$ cat src/rtl/vga_pkg.sv
// rtl/vga_pkg.sv - shared VGA timing defaults, colour type, palette and test-bar helper
package vga_pkg;

  localparam int H_ACTIVE_DEF = 640;
  localparam int H_FP_DEF     = 16;
  localparam int H_SYNC_DEF   = 96;
  localparam int H_BP_DEF     = 48;
  localparam int V_ACTIVE_DEF = 480;
  localparam int V_FP_DEF     = 10;
  localparam int V_SYNC_DEF   = 2;
  localparam int V_BP_DEF     = 33;

  localparam logic [9:0] COORD_INVALID = 10'h3FF;

  typedef logic [23:0] rgb_t;

  localparam rgb_t RGB_BLACK        = 24'h000000;
  localparam rgb_t RGB_WHITE        = 24'hFFFFFF;
  localparam rgb_t RGB_LIGHT_GREEN  = 24'h58D858;
  localparam rgb_t RGB_DARK_GREEN   = 24'h00A800;
  localparam rgb_t RGB_LIGHT_ORANGE = 24'hFCA048;
  localparam rgb_t RGB_DARK_ORANGE  = 24'hC84C0C;

  // Eight 80-pixel colour bars across the visible line, left to right.
  function automatic rgb_t test_bar(input logic [9:0] x);
    logic [2:0] bar;
    rgb_t       colour;
    bar = 3'(x / 10'd80);
    case (bar)
      3'd0:    colour = 24'hFFFFFF;
      3'd1:    colour = 24'hFFFF00;
      3'd2:    colour = 24'h00FFFF;
      3'd3:    colour = 24'h00FF00;
      3'd4:    colour = 24'hFF00FF;
      3'd5:    colour = 24'hFF0000;
      3'd6:    colour = 24'h0000FF;
      default: colour = 24'h000000;
    endcase
    return colour;
  endfunction

endpackage

$ cat src/rtl/vga_timing.sv
// rtl/vga_timing.sv - raster counters, published coordinates, raw syncs/de and frame_end
module vga_timing
  import vga_pkg::*;
#(
  parameter int H_ACTIVE = H_ACTIVE_DEF,
  parameter int H_FP     = H_FP_DEF,
  parameter int H_SYNC   = H_SYNC_DEF,
  parameter int H_BP     = H_BP_DEF,
  parameter int V_ACTIVE = V_ACTIVE_DEF,
  parameter int V_FP     = V_FP_DEF,
  parameter int V_SYNC   = V_SYNC_DEF,
  parameter int V_BP     = V_BP_DEF
)
(
  input  logic       clk,
  input  logic       rst,
  output logic [9:0] pixel_x,
  output logic [9:0] pixel_y,
  output logic       hs_raw,
  output logic       vs_raw,
  output logic       de_raw,
  output logic       frame_end
);

  localparam int H_TOTAL = H_ACTIVE + H_FP + H_SYNC + H_BP;
  localparam int V_TOTAL = V_ACTIVE + V_FP + V_SYNC + V_BP;

  localparam logic [11:0] H_LAST   = 12'(H_TOTAL - 1);
  localparam logic [11:0] H_ACT    = 12'(H_ACTIVE);
  localparam logic [11:0] HS_START = 12'(H_ACTIVE + H_FP);
  localparam logic [11:0] HS_END   = 12'(H_ACTIVE + H_FP + H_SYNC);
  localparam logic [11:0] V_LAST   = 12'(V_TOTAL - 1);
  localparam logic [11:0] V_ACT    = 12'(V_ACTIVE);
  localparam logic [11:0] VS_START = 12'(V_ACTIVE + V_FP);
  localparam logic [11:0] VS_END   = 12'(V_ACTIVE + V_FP + V_SYNC);
  localparam logic [11:0] Y_TOP    = 12'(V_ACTIVE - 1);

  logic [11:0] h_cnt;
  logic [11:0] v_cnt;
  logic        idle;
  logic        in_active;
  logic [9:0]  y_flip;

  // idle holds the counters at 0,0 for one clock after reset so that cycle
  // still presents blanking coordinates; counting starts on the next clock.
  always_ff @(posedge clk) begin
    if (rst) begin
      h_cnt     <= '0;
      v_cnt     <= '0;
      idle      <= 1'b1;
      frame_end <= 1'b0;
    end else begin
      idle      <= 1'b0;
      frame_end <= !idle && (h_cnt == '0) && (v_cnt == V_ACT);
      if (!idle) begin
        if (h_cnt == H_LAST) begin
          h_cnt <= '0;
          v_cnt <= (v_cnt == V_LAST) ? 12'd0 : v_cnt + 12'd1;
        end else begin
          h_cnt <= h_cnt + 12'd1;
        end
      end
    end
  end

  always_comb begin
    in_active = !rst && !idle && (h_cnt < H_ACT) && (v_cnt < V_ACT);
    y_flip    = 10'(Y_TOP - v_cnt);
  end

  assign de_raw  = in_active;
  assign pixel_x = in_active ? h_cnt[9:0] : COORD_INVALID;
  assign pixel_y = in_active ? y_flip : COORD_INVALID;
  assign hs_raw  = idle || !((h_cnt >= HS_START) && (h_cnt < HS_END));
  assign vs_raw  = idle || !((v_cnt >= VS_START) && (v_cnt < VS_END));

endmodule

$ cat src/rtl/vga_frame_compositor.sv
// rtl/vga_frame_compositor.sv - raster timing, layer priority merge and VGA pin registers (option: TEST_PATTERN_EN)
module vga_frame_compositor
  import vga_pkg::*;
#(
  parameter int H_ACTIVE    = H_ACTIVE_DEF,
  parameter int H_FP        = H_FP_DEF,
  parameter int H_SYNC      = H_SYNC_DEF,
  parameter int H_BP        = H_BP_DEF,
  parameter int V_ACTIVE    = V_ACTIVE_DEF,
  parameter int V_FP        = V_FP_DEF,
  parameter int V_SYNC      = V_SYNC_DEF,
  parameter int V_BP        = V_BP_DEF,
  parameter int NUM_LAYERS  = 4,
  parameter int PIX_LATENCY = 1
)
(
  input  logic                      clk,
  input  logic                      rst,
  input  logic [24*NUM_LAYERS-1:0]  layer_pixel,
  input  logic [NUM_LAYERS-1:0]     layer_valid,
  input  logic [23:0]               bg_pixel,
`ifdef TEST_PATTERN_EN
  input  logic                      test_mode,
`endif
  output logic [9:0]                current_pixel_x,
  output logic [9:0]                current_pixel_y,
  output logic                      vga_hs,
  output logic                      vga_vs,
  output logic [7:0]                vga_r,
  output logic [7:0]                vga_g,
  output logic [7:0]                vga_b,
  output logic                      vga_blank,
  output logic                      frame_end
);

  logic hs_raw;
  logic vs_raw;
  logic de_raw;

  vga_timing #(
    .H_ACTIVE (H_ACTIVE),
    .H_FP     (H_FP),
    .H_SYNC   (H_SYNC),
    .H_BP     (H_BP),
    .V_ACTIVE (V_ACTIVE),
    .V_FP     (V_FP),
    .V_SYNC   (V_SYNC),
    .V_BP     (V_BP)
  ) u_timing (
    .clk       (clk),
    .rst       (rst),
    .pixel_x   (current_pixel_x),
    .pixel_y   (current_pixel_y),
    .hs_raw    (hs_raw),
    .vs_raw    (vs_raw),
    .de_raw    (de_raw),
    .frame_end (frame_end)
  );

  // Sync/de delay matching the renderers' coordinate-to-pixel latency.
  logic [PIX_LATENCY-1:0] hs_pipe;
  logic [PIX_LATENCY-1:0] vs_pipe;
  logic [PIX_LATENCY-1:0] de_pipe;

  always_ff @(posedge clk) begin
    if (rst) begin
      hs_pipe <= '1;
      vs_pipe <= '1;
      de_pipe <= '0;
    end else begin
      hs_pipe[0] <= hs_raw;
      vs_pipe[0] <= vs_raw;
      de_pipe[0] <= de_raw;
      for (int i = 1; i < PIX_LATENCY; i++) begin
        hs_pipe[i] <= hs_pipe[i-1];
        vs_pipe[i] <= vs_pipe[i-1];
        de_pipe[i] <= de_pipe[i-1];
      end
    end
  end

`ifdef TEST_PATTERN_EN
  logic [9:0] x_pipe [PIX_LATENCY];

  always_ff @(posedge clk) begin
    if (rst) begin
      for (int i = 0; i < PIX_LATENCY; i++) x_pipe[i] <= COORD_INVALID;
    end else begin
      x_pipe[0] <= current_pixel_x;
      for (int i = 1; i < PIX_LATENCY; i++) x_pipe[i] <= x_pipe[i-1];
    end
  end
`endif

  rgb_t merged;

  // Walk from the bottom layer up so the lowest asserted index ends up on top.
  always_comb begin
    merged = bg_pixel;
    for (int k = NUM_LAYERS - 1; k >= 0; k--) begin
      if (layer_valid[k]) merged = layer_pixel[24*k +: 24];
    end
`ifdef TEST_PATTERN_EN
    if (test_mode) merged = test_bar(x_pipe[PIX_LATENCY-1]);
`endif
    if (!de_pipe[PIX_LATENCY-1]) merged = RGB_BLACK;
  end

  rgb_t rgb_q;
  logic hs_q;
  logic vs_q;
  logic blank_q;

  always_ff @(posedge clk) begin
    if (rst) begin
      rgb_q   <= RGB_BLACK;
      hs_q    <= 1'b1;
      vs_q    <= 1'b1;
      blank_q <= 1'b1;
    end else begin
      rgb_q   <= merged;
      hs_q    <= hs_pipe[PIX_LATENCY-1];
      vs_q    <= vs_pipe[PIX_LATENCY-1];
      blank_q <= !de_pipe[PIX_LATENCY-1];
    end
  end

  assign vga_r     = rgb_q[23:16];
  assign vga_g     = rgb_q[15:8];
  assign vga_b     = rgb_q[7:0];
  assign vga_hs    = hs_q;
  assign vga_vs    = vs_q;
  assign vga_blank = blank_q;

endmodule

$ cat config.mk
export PLATFORM = asap7
export DESIGN_NAME = vga_frame_compositor
export DESIGN_NICKNAME = d
export VERILOG_FILES = /design/src/rtl/vga_pkg.sv /design/src/rtl/vga_timing.sv /design/src/rtl/vga_frame_compositor.sv
export SDC_FILE = /design/constraint.sdc
export NUM_CORES = 1
export LEC_CHECK = 0
export ABC_CLOCK_PERIOD_IN_PS = 520
export BUFFER_PORTS_ARGS = -buffer_cell BUFx4_ASAP7_75t_R
export CAP_MARGIN = 20
export CELL_PAD_IN_SITES_DETAIL_PLACEMENT = 1
export CELL_PAD_IN_SITES_GLOBAL_PLACEMENT = 1
export CORE_MARGIN = 2
export CORE_UTILIZATION = 36
export CORNER = WC
export DETAILED_ROUTE_END_ITERATION = 10
export PLACE_DENSITY_LB_ADDON = 0.1
export REMOVE_ABC_BUFFERS = 1
export SYNTH_ARGS = -nofsm -noshare
export SYNTH_HDL_FRONTEND = slang
export SYNTH_SLANG_ARGS = --single-unit
$ cat constraint.sdc
# times in ps, capacitances in fF
create_clock -name clk -period 520 [get_ports clk]
set_clock_uncertainty 5 [all_clocks]
set_input_delay 52 -clock clk [delete_from_list [all_inputs] [get_ports clk]]
set_output_delay 52 -clock clk [all_outputs]
set_load 5 [all_outputs]
==> metrics.md, run 1 <==
| Metric | Value |
|---|---|
| Type of origin of the critical path | flip-flop |
| WL M3 | between 700 and 800 µm |
| Fin worst setup slack | -3.54 ps |
| Comb pwr share | roughly 30% |
| # nets final | roughly 740 |
| DRT Wirelength | 1730 µm |
| GRT Util Overall | around 8.0% |
| Clock share of power | between 20% and 30% |
| Die Span Y | ~16 µm |
| First-pass iteration count of the detailed router | 3 |
| Mean Syn Cell Area | roughly 0.11 µm² |
| Pin count of the biggest net entering global routing | 26 |
| Psw | between 0.06 and 0.07 mW |
| CTS Root Cell | BUFx4 |
| Synth Warn # | 1 |
| Failing checks | setup timing |
| Worst-path maximum fanout | 6 |
| Most frequent cells in the layout | BUFx4, AO21x1, AND2x2, DFFHQNx1, INVx1 |
| Slew headroom | between 20 and 30% |
| Hold slack final | 6.68 ps |
| Area of the core | about 140 µm² |
| Sw frac | between 20% and 30% |
| Outcome | complete, but fails checks |
| CTS buffer count | 5 |
| Arr. time, crit path | between 400 and 500 ps |
| Seq pwr share | between 40% and 50% |
| Clock Pin Slew Worst Setup and Hold Paths | 53 ps |
| CP most frequent cell | BUFx2 |
| Sum Neg Setup Slack | -21.8 ps |
| Most common cell after layout, fill and taps aside | BUFx4 |
| DRC viols | 0 |
| Layout area overhead | 40.4% |
| Ant diodes | 0 |
| Vias per inst | between 6 and 7 |
| Slew Viols, Final | 0 |
| Iter 0 DRT Violations | slightly above 50 |
| Setup WS pre-CTS | 34.8 ps |
| Least-Margin Pin Slew | between 200 and 250 ps |
| Min cycle time layout | about 520 ps |
| M2 wire length | between 500 and 600 µm |
| P_leak | about 1100 nW |
| Standard-cell rows | 43 |
| Cells after Synth | 460 |
| FMAX | approximately 1.9 GHz |
| Clock latency at the later pin of the worst-skew pair | a little over 90 ps |
| Final ANT Viol Nets | 0 |
| Post-route cell area | between 70 and 80 µm² |
| Crit path capture type | output port |
| Final period utilization | 101% |
| Worst Setup Path Type | reg2out |
| Port Buffers | 173 |
| Max Used Layer | M5 |
| First-pass GRT wire length | around 2600 µm |
| Routed wl M4 | 183 µm |
| Clock Sinks | 56 |
| IO Count | about 170 |
| Initial core utilization | roughly 38% |
| FF+latch count, synth | 56 |
| Post-synthesis cell area | between 50 and 60 µm² |
| TritonCTS clock tree | built |
| Vias in the first global route | around 4700 |
| Clock buffer depth | 2 |
| CP Data Required Time | ~460 ps |
| Final Hold Fails | 0 |
| Cts hold-fix bufs | 0 |
| Htree depth | 2 |
| CP max stage cell | DFFHQNx1 |
| Final HPWL DP | 1400 µm |
| P per Cell Area | slightly above 3000 mW/mm² |
| Die area | 257 µm² |
| Unrepaired setup endpoints after global routing | yes |
| Worst path max stage delay | roughly 90 ps |
| DR WL/cell | ~2.5 µm |
| Area after DPL | 69.4 µm² |
| Max cap viols | 0 |
| Final setup viols | 10 |
| Die Wd | between 15 and 20 µm |
| Via count | about 4600 |
| Max VDD drop | 0.00152 V |
| Power Total | about 0.23 mW |
| Post-synthesis cell type count | 32 |
| Share of layout cells above drive strength 1 | a little under three fifths |
| Sequential share of the synthesized area | between 30% and 40% |
| Min-Delay Path Class | in2reg |
| Global route overflow | 0 |
| Internal power | approximately 0.16 mW |
| RD Place Congestion | roughly 0.57 |
| Crit path cell chain | BUFx2 -> BUFx2 -> OR4x1 -> AND2x6 -> BUFx4f -> NAND2x2 -> BUFx6f |
## power groups by stage
stage	logic (mW)	clock network (mW)	registers [mW]
final	0.0668	0.0548	0.104
after global routing	0.0698	0.0591	0.104
after CTS	0.0652	0.0558	0.104
after detailed placement	0.0635	0	0.108
after global placement	0.0629	0	0.108
after floorplan	0.0311	0	0.108
## synthesized netlist by cell type, drive strengths merged
library cell,n,area [µm²]
AO21,101,8.84
AND2,59,5.22
DFFHQN,56,16.3
BUF,55,4.30
INV,48,2.11
OA211,27,3.15
NAND2,25,2.19
OR3,15,1.33
OAI21,10,1.17
XOR2,9,1.44
AND3,8,0.700
OR2,8,0.700
OR5,8,0.991
AND4,6,0.627
AND5,5,0.583
NOR2,5,0.496
OA21,5,0.510
OR4,4,0.437
XNOR2,3,0.510
NOR3,2,0.321
AOI22,1,0.146
## layout make-up
class	count	area, µm²
fillers	1036	65.4
multi-input cells	301	30.2
repair buffers	204	21.1
flip-flops and latches	56	16.3
well taps	86	2.51
inverters	48	2.14
clock buffers	5	0.510
clock inverters	3	0.335
## logic make-up after synthesis
family,Yosys count,synth area share [%]
flops,56,31.3
simple gates,145,26.1
buf+inv,103,12.3
compound gates,144,26.5
xor+xnor,12,3.75
## registers in the layout, summed over array words and instances (netlist names)
register / flops
u_timing.frame_end: 1
vga_vs: 1
hs_pipe: 1
vga_blank: 1
de_pipe: 1
u_timing.idle: 1
vga_hs: 1
vs_pipe: 1
rgb_q: 24
u_timing.h_cnt: 12
u_timing.v_cnt: 12
## path summary, 6_finish.rpt
check	from	end	slack [ps]	cells after the start
min	rst	u_timing.idle$_DFF_P_	7	2
max reg2reg	u_timing.idle$_DFF_P_	u_timing.v_cnt[4]$_SDFFE_PP0P_	20	5
max	u_timing.h_cnt[9]$_SDFFE_PP0N_	current_pixel_y[3]	-4	7
min reg2reg	hs_pipe$_SDFF_PP1_	vga_hs$_SDFF_PP1_	60	1
## through the flow
step	utilization, %	instances
finish	52.8	703
global route	52.8	703
CTS	51.7	700
detailed placement	50.1	683
global placement	50.1	683
floorplan	-	405
## routing by layer
metal / track usage, % / up-vias
M7: 0 / -
M6: 0 / 0
M5: 7.58 / 0
M4: 4.57 / 111
M3: 13.7 / 274
M2: 13.9 / 2405
M1: - / 1841
## critical path: cells and delay by family (launching register included)
kind	cells	cell delay [ps]
flops	1	90
simple gates	3	138
buf+inv	4	144
## what timing repair did
item	in CTS	in global routing
setup buffers	9	2
gates resized for setup	31	27
gates cloned	0	1
endpoints found under the setup margin	18	17
pin swaps	3	3
No activity file was read; power rests on OpenSTA's default activity.
==> run 2: changes to the inputs <==
--- a/config.mk
+++ b/config.mk
@@ -16,6 +16,7 @@
 export DETAILED_ROUTE_END_ITERATION = 10
 export PLACE_DENSITY_LB_ADDON = 0.1
 export REMOVE_ABC_BUFFERS = 1
+export SETUP_SLACK_MARGIN = 10.0
 export SYNTH_ARGS = -nofsm -noshare
 export SYNTH_HDL_FRONTEND = slang
 export SYNTH_SLANG_ARGS = --single-unit
==> metrics.md, run 2 (synthesis results as in run 1) <==
| Metric | Value |
|---|---|
| Fillers | 1035 (-0.097%) |
| Port Buffers | 173 (unchanged) |
| Post-route cell area | 73.4 µm² (+0.32%) |
| Share of layout cells above drive strength 1 | 55.7% (+0.072 points) |
| Outcome | complete, but fails checks |
| Pin count of the biggest net entering global routing | 26 (unchanged) |
| # nets final | 743 (+0.13%) |
| Least-Margin Pin Slew | 225 ps (+0.126 ps) |
| Final Hold Fails | 0 (unchanged) |
| Worst setup path start | u_timing.h_cnt[8]$_SDFFE_PP0N_ |
| Worst R2R Setup Slack | 20 ps (about the same) |
| Max cap viols | 0 (unchanged) |
| Max VDD drop | 0.00157 V (+3.0%) |
| FMAX | 1.90 GHz (-0.76%) |
| RD Place Congestion | 0.568 (unchanged) |
| Final period utilization | 101% (+0.77 points) |
| Clock buffer depth | 2 (unchanged) |
| Most common cell after layout, fill and taps aside | BUFx4 |
| CTS buffer count | 5 (unchanged) |
| Largest regs | rgb_q: 24 flops, u_timing.h_cnt: 12 flops, u_timing.v_cnt: 12 flops |
| Vias in the first global route | 4731 (+1.4%) |
| Die Span Y | 16.0 µm (unchanged) |
| Final ANT Viol Nets | 0 (unchanged) |
| Worst Setup Path Type | reg2out |
| First-pass GRT wire length | 2600 µm (+1.4%) |
| Power Total | 0.226 mW (+0.18%) |
| Hold Crit Start | rst |
| Htree depth | 2 (unchanged) |
| Crit path capture type | output port |
| Die Wd | 16.0 µm (unchanged) |
| Final HPWL DP | 1400 µm (unchanged) |
| Global route overflow | 0 (unchanged) |
| Min cycle time layout | 528 ps (+4.01 ps) |
| Vias per inst | 6.57 (-0.31%) |
| CP Data Required Time | 463 ps (about the same) |
| Die area | 257 µm² (unchanged) |
| Most frequent cells in the layout | BUFx4, AO21x1, AND2x2, DFFHQNx1, INVx1 |
| Iter 0 DRT Violations | 57 (+12%) |
| DR WL/cell | 2.46 µm (+0.15%) |
| Arr. time, crit path | 471 ps (+4 ps) |
| Cts hold-fix bufs | 0 (unchanged) |
| IO Count | 174 (unchanged) |
| Slew Viols, Final | 0 (unchanged) |
| Slew headroom | 29.8% (-0.040 points) |
| First-pass iteration count of the detailed router | 3 (unchanged) |
| Area of the core | 139 µm² (unchanged) |
| DRT Wirelength | 1730 µm (+0.29%) |
| Unrepaired setup endpoints after global routing | yes |
| Ant diodes | 0 (unchanged) |
| Clock Sinks | 56 (unchanged) |
| GRT Util Overall | 8.07% (+0.12 points) |
| Fin worst setup slack | -7.55 ps (-4.01 ps) |
| Final setup viols | 9 (-1) |
| Biggest register | rgb_q |
| Clock latency at the later pin of the worst-skew pair | 93 ps (about the same) |
| Max reg flops | 24 (unchanged) |
| Worst-path maximum fanout | 5 (-1) |
| Layout area overhead | 40.8% |
| Failing checks | setup timing |
| Via count | 4623 (-0.17%) |
| Setup WS pre-CTS | 34.8 ps (unchanged) |
| Area after DPL | 69.4 µm² (unchanged) |
| CTS Root Cell | BUFx4 |
| DRC viols | 0 (unchanged) |
| TritonCTS clock tree | built |
| Type of origin of the critical path | flip-flop |
| Clock Pin Slew Worst Setup and Hold Paths | 52 ps (-2 ps) |
| Standard-cell rows | 43 (unchanged) |
| P per Cell Area | 3080 mW/mm² (-0.13%) |
| Crit Reg-Reg Startpoint | u_timing.idle$_DFF_P_ |
| Min-Delay Path Class | in2reg |
| Initial core utilization | 37.6% (unchanged) |
| P_leak | 1060 nW (+0.67%) |
run 2: cell types whose count changed in the layout (fill, tap and decap cells not counted):
cell	delta
BUFx12f	+1
BUFx2	+1
BUFx4f	-1
INVx4	-1
INVx5	+1
run 2: layer usage:
| metal | up-vias | wire length (µm) | GRT usage, % |
|---|---|---|---|
| M6 | 0 | 0 | 0 |
| M5 | 0 | 254 | 7.60 |
| M3 | 283 | 730 | 14.1 |
| M4 | 108 | 194 | 4.65 |
| M2 | 2388 | 552 | 14.0 |
| M1 | 1844 | - | - |
| M7 | - | 0 | 0 |
run 2: timing repair:
item | 4_1_cts | 5_1_grt
cloned | 1 | 0
pin swaps | 5 | 3
gates resized for setup | 57 | 3
setup endpoints to repair | 18 | 18
endpoints found under the hold margin | 0 | 0
setup buffers | 11 | 1
run 2: cell type report:
type / instances / area (µm²) / share of cell area, %
clock buffer: 5 / 0.510 / 0.696
clock inverter: 3 / 0.335 / 0.457
inverter: 48 / 2.16 / 2.94
multi-input combinational: 301 / 30.2 / 41.2
sequential: 56 / 16.3 / 22.3
tap: 86 / 2.51 / 3.42
timing repair buffer: 205 / 21.3 / 29.1
run 2: critical path, cell delays in order (launching register included):
cell      delay [ps]
DFFHQNx1          90
OR2x2             39
AND5x2            60
OA211x2           45
AND2x6            45
INVx5             15
OR3x1             49
BUFx6f            33
run 2: per-stage QoR:
step / TNS, ps / util, % / hold slack [ps] / cells
global placement: 0 / 50.1 / 63.0 / 683
detailed placement: 0 / 50.1 / 63.6 / 683
finish: -14.0 / 52.9 / 6.89 / 704
global route: -290 / 52.9 / 0.441 / 704
CTS: -21.0 / 52.8 / 4.60 / 703
floorplan: 0 / - / 31.0 / 405
run 2: worst paths after layout:
path | endpoint | depth (start not counted)
setup / recovery | current_pixel_y[7] | 7
hold / removal | u_timing.idle$_DFF_P_ | 2
setup reg to reg | u_timing.v_cnt[4]$_SDFFE_PP0P_ | 5
hold reg to reg | vga_hs$_SDFF_PP1_ | 1
run 2: report_power, final:
group	internal, mW	leakage (nW)	switching [mW]
Sequential	0.102	149	0.00114
Combinational	0.0405	899	0.0258
Clock	0.0173	14.3	0.0374
==> run 3: changes to the inputs <==
--- a/config.mk
+++ b/config.mk
@@ -19,4 +19,6 @@
 export SETUP_SLACK_MARGIN = 10.0
 export SYNTH_ARGS = -nofsm -noshare
 export SYNTH_HDL_FRONTEND = slang
+export SYNTH_HIERARCHICAL = 1
+export SYNTH_MINIMUM_KEEP_SIZE = 0
 export SYNTH_SLANG_ARGS = --single-unit
==> metrics.md, run 3 <==
| Metric | Value |
|---|---|
| Outcome | completed |
| Worst-path maximum fanout | 7 (+2) |
| DRC viols | 0 (unchanged) |
| P per Cell Area | 3040 mW/mm² (-1.4%) |
| Die Span Y | 15.6 µm (-2.4%) |
| Min-Delay Path Class | in2reg |
| Initial core utilization | 37.2% (-0.38 points) |
| Iter 0 DRT Violations | 85 (+49%) |
| Slew headroom | 17.6% (-12 points) |
| Final HPWL DP | 1270 µm (-9.2%) |
| Clock Sinks | 56 (unchanged) |
| CTS buffer count | 5 (unchanged) |
| Crit Reg-Reg Startpoint | u_timing/h_cnt[2]$_SDFFE_PP0N_ |
| Largest regs | rgb_q: 24 flops, u_timing/h_cnt: 12 flops, u_timing/v_cnt: 12 flops |
| Final setup viols | 0 (-9) |
| WHS Path Cells | 2 (unchanged) |
| Post-synthesis cell area | 48.8 µm² (-6.4%) |
| CTS Root Cell | BUFx4 |
| IO Count | 174 (unchanged) |
| Final Hold Fails | 0 (unchanged) |
| Max VDD drop | 0.00161 V (+2.5%) |
| FMAX | 1.97 GHz (+4.0%) |
| Post-synthesis cell type count | 32 (unchanged) |
| Synth Warn # | 33 (+32) |
| Count leader, synth | DFFHQNx1 |
| Crit path capture type | output port |
| Biggest register | rgb_q |
| P_leak | 976 nW (-8.1%) |
| Ant diodes | 0 (unchanged) |
| Final period utilization | 97.5% (-3.9 points) |
| Type of origin of the critical path | flip-flop |
| Post-route cell area | 68.1 µm² (-7.2%) |
| # nets final | 673 (-9.4%) |
| Pin count of the biggest net entering global routing | 26 (unchanged) |
| Worst Hold Path EP | u_timing/idle$_DFF_P_ |
| Vias in the first global route | 4260 (-10%) |
| TritonCTS clock tree | built |
| Final ANT Viol Nets | 0 (unchanged) |
| Layout area overhead | 39.6% |
| Area after DPL | 65.7 µm² (-5.4%) |
| Worst Setup Path Type | reg2out |
| Least-Margin Pin Slew | 264 ps (+38.8 ps) |
| Htree depth | 2 (unchanged) |
| Hold slack final | 3.26 ps (-3.64 ps) |
| Final Util | 52.0% (-0.98 points) |
| First-pass GRT wire length | 2300 µm (-12%) |
| Die area | 245 µm² (-4.8%) |
| Most frequent cells in the layout | BUFx4, DFFHQNx1, INVx1, AND2x2, AO21x1 |
| Clock buffer depth | 2 (unchanged) |
| Standard-cell rows | 42 (-2.3%) |
| Worst r2r path cells | 5 (unchanged) |
| Clock latency at the later pin of the worst-skew pair | 88 ps (-4 ps) |
| Area of the core | 131 µm² (-5.4%) |
| Via count | 4211 (-8.9%) |
| Max cap viols | 0 (unchanged) |
| Area of the multi-input gates | 26.1 µm² (-14%) |
| Sum Neg Setup Slack | 0 ps (+14.0 ps) |
| Synth area leader | DFFHQNx1 |
| Die Wd | 15.6 µm (-2.4%) |
| Slew Viols, Final | 0 (unchanged) |
| Sequential share of the synthesized area | 33.5% (+2.1 points) |
| Commonest cells post-synth | DFFHQNx1, INVx1, AND2x2 |
| Hold Crit Start | rst |
| Synth top area share | 33.5% (+2.1 points) |
| First-pass iteration count of the detailed router | 4 (+1) |
| Global route overflow | 0 (unchanged) |
| Min cycle time layout | 507 ps (-20.3 ps) |
| DR WL/cell | 2.41 µm (-2.0%) |
| FF+latch count, synth | 56 (unchanged) |
| Main synth FF type | DFFHQNx1 |
| Cells after Synth | 395 (-14%) |
| Setup WS pre-CTS | 50.4 ps (+15.6 ps) |
| Synth area leaders | DFFHQNx1, OA222x2, OA211x2 |
| Sequential cell area | 16.3 µm² (unchanged) |
| Worst R2R End | u_timing/v_cnt[4]$_SDFFE_PP0P_ |
| GRT Util Overall | 7.43% (-0.64 points) |
| CP Data Required Time | 463 ps (about the same) |
| Share of layout cells above drive strength 1 | 59.1% (+3.5 points) |
| Unrepaired setup endpoints after global routing | yes |
| DRT Wirelength | 1520 µm (-12%) |
| Vias per inst | 6.66 (+1.5%) |
| Clock Pin Slew Worst Setup and Hold Paths | 49 ps (-2 ps) |
| Worst R2R Setup Slack | 71 ps (+51 ps) |
| Fillers | 966 (-6.7%) |
| Asr flop ratio synth | 0% (unchanged) |
| Fin worst setup slack | 12.8 ps (+20.3 ps) |
| Port Buffers | 173 (unchanged) |
| Mean Syn Cell Area | 0.123 µm² (+9.0%) |
| Max reg flops | 24 (unchanged) |
| Arr. time, crit path | 450 ps (-20 ps) |
| Most common cell after layout, fill and taps aside | BUFx4 |
| RD Place Congestion | 0.549 (-3.4%) |
run 3: changes by cell type after synthesis, moves of 6 or more:
cell,delta
AO21x1,-74
AND2x2,-25
BUFx2,-24
OA222x2,+22
BUFx3,+21
INVx1,-6
run 3: what timing repair did:
item | 4_1_cts | 5_1_grt
cloned | 0 | 0
pin swaps | 2 | 3
setup endpoints to repair | 18 | 17
resized for setup | 6 | 37
hold buffers | 1 | 0
setup buffers | 5 | 1
endpoints found under the hold margin | 2 | 0
run 3: critical path: stages, from the launching register on:
cell and delay [ps]:
DFFHQNx1 88, AND3x1 44, AND3x1 39, AND4x2 55, AND2x4 38, INVx5 16, OR3x1 49, BUFx6f 33
run 3: report_power, final:
part | internal [mW] | total [mW] | leakage (nW) | switching (mW)
combinational | 0.0338 | 0.0537 | 816 | 0.0191
sequential | 0.101 | 0.102 | 147 | 0.000485
clock | 0.0182 | 0.0509 | 13.0 | 0.0328
total | 0.153 | 0.207 | 976 | 0.0524
run 3: cells by family (layout without fill, tap and decap cells):
kind of cell    Yosys count  in the layout  synth area share (%)
buf+inv                  97            250                  13.3
flops                    56             56                  33.5
xor+xnor                  8              8                  2.69
simple gates            142            142                  27.4
compound gates           92             92                  23.1
run 3: per-stage QoR:
| stage | power (mW) | instances |
|---|---|---|
| floorplan | 0.130 | 342 |
| global placement | 0.158 | 617 |
| detailed placement | 0.159 | 617 |
| CTS | 0.207 | 631 |
| global route | 0.213 | 632 |
| finish | 0.207 | 632 |
run 3: worst max path at each step:
stage	start	to	slack (ps)	cells past startpoint
after floorplan	u_timing/v_cnt[8]$_SDFFE_PP0P_	current_pixel_y[7]	-4	6
after global placement	u_timing/v_cnt[11]$_SDFFE_PP0P_	current_pixel_x[6]	57	7
after detailed placement	u_timing/v_cnt[11]$_SDFFE_PP0P_	current_pixel_x[4]	50	7
after CTS	u_timing/v_cnt[11]$_SDFFE_PP0P_	current_pixel_x[6]	9	7
after global routing	u_timing/v_cnt[10]$_SDFFE_PP0P_	current_pixel_y[7]	-7	7
final	u_timing/v_cnt[10]$_SDFFE_PP0P_	current_pixel_y[7]	13	7
run 3: per-layer routing:
| layer | wire (µm) | global-route usage [%] | vias up |
|---|---|---|---|
| M1 | - | - | 1678 |
| M2 | 445 | 11.8 | 2135 |
| M3 | 629 | 13.0 | 317 |
| M4 | 337 | 8.98 | 81 |
| M5 | 110 | 3.48 | 0 |
| M6 | 0 | 0 | 0 |
| M7 | 0 | 0 | - |
run 3: area by class of cell:
cell class	count	area share, %
clock buffer	6	0.921
timing repair buffer	198	30.0
inverter	44	2.96
multi-input combinational	242	38.3
sequential	56	24.0
tap	84	3.60
clock inverter	2	0.257
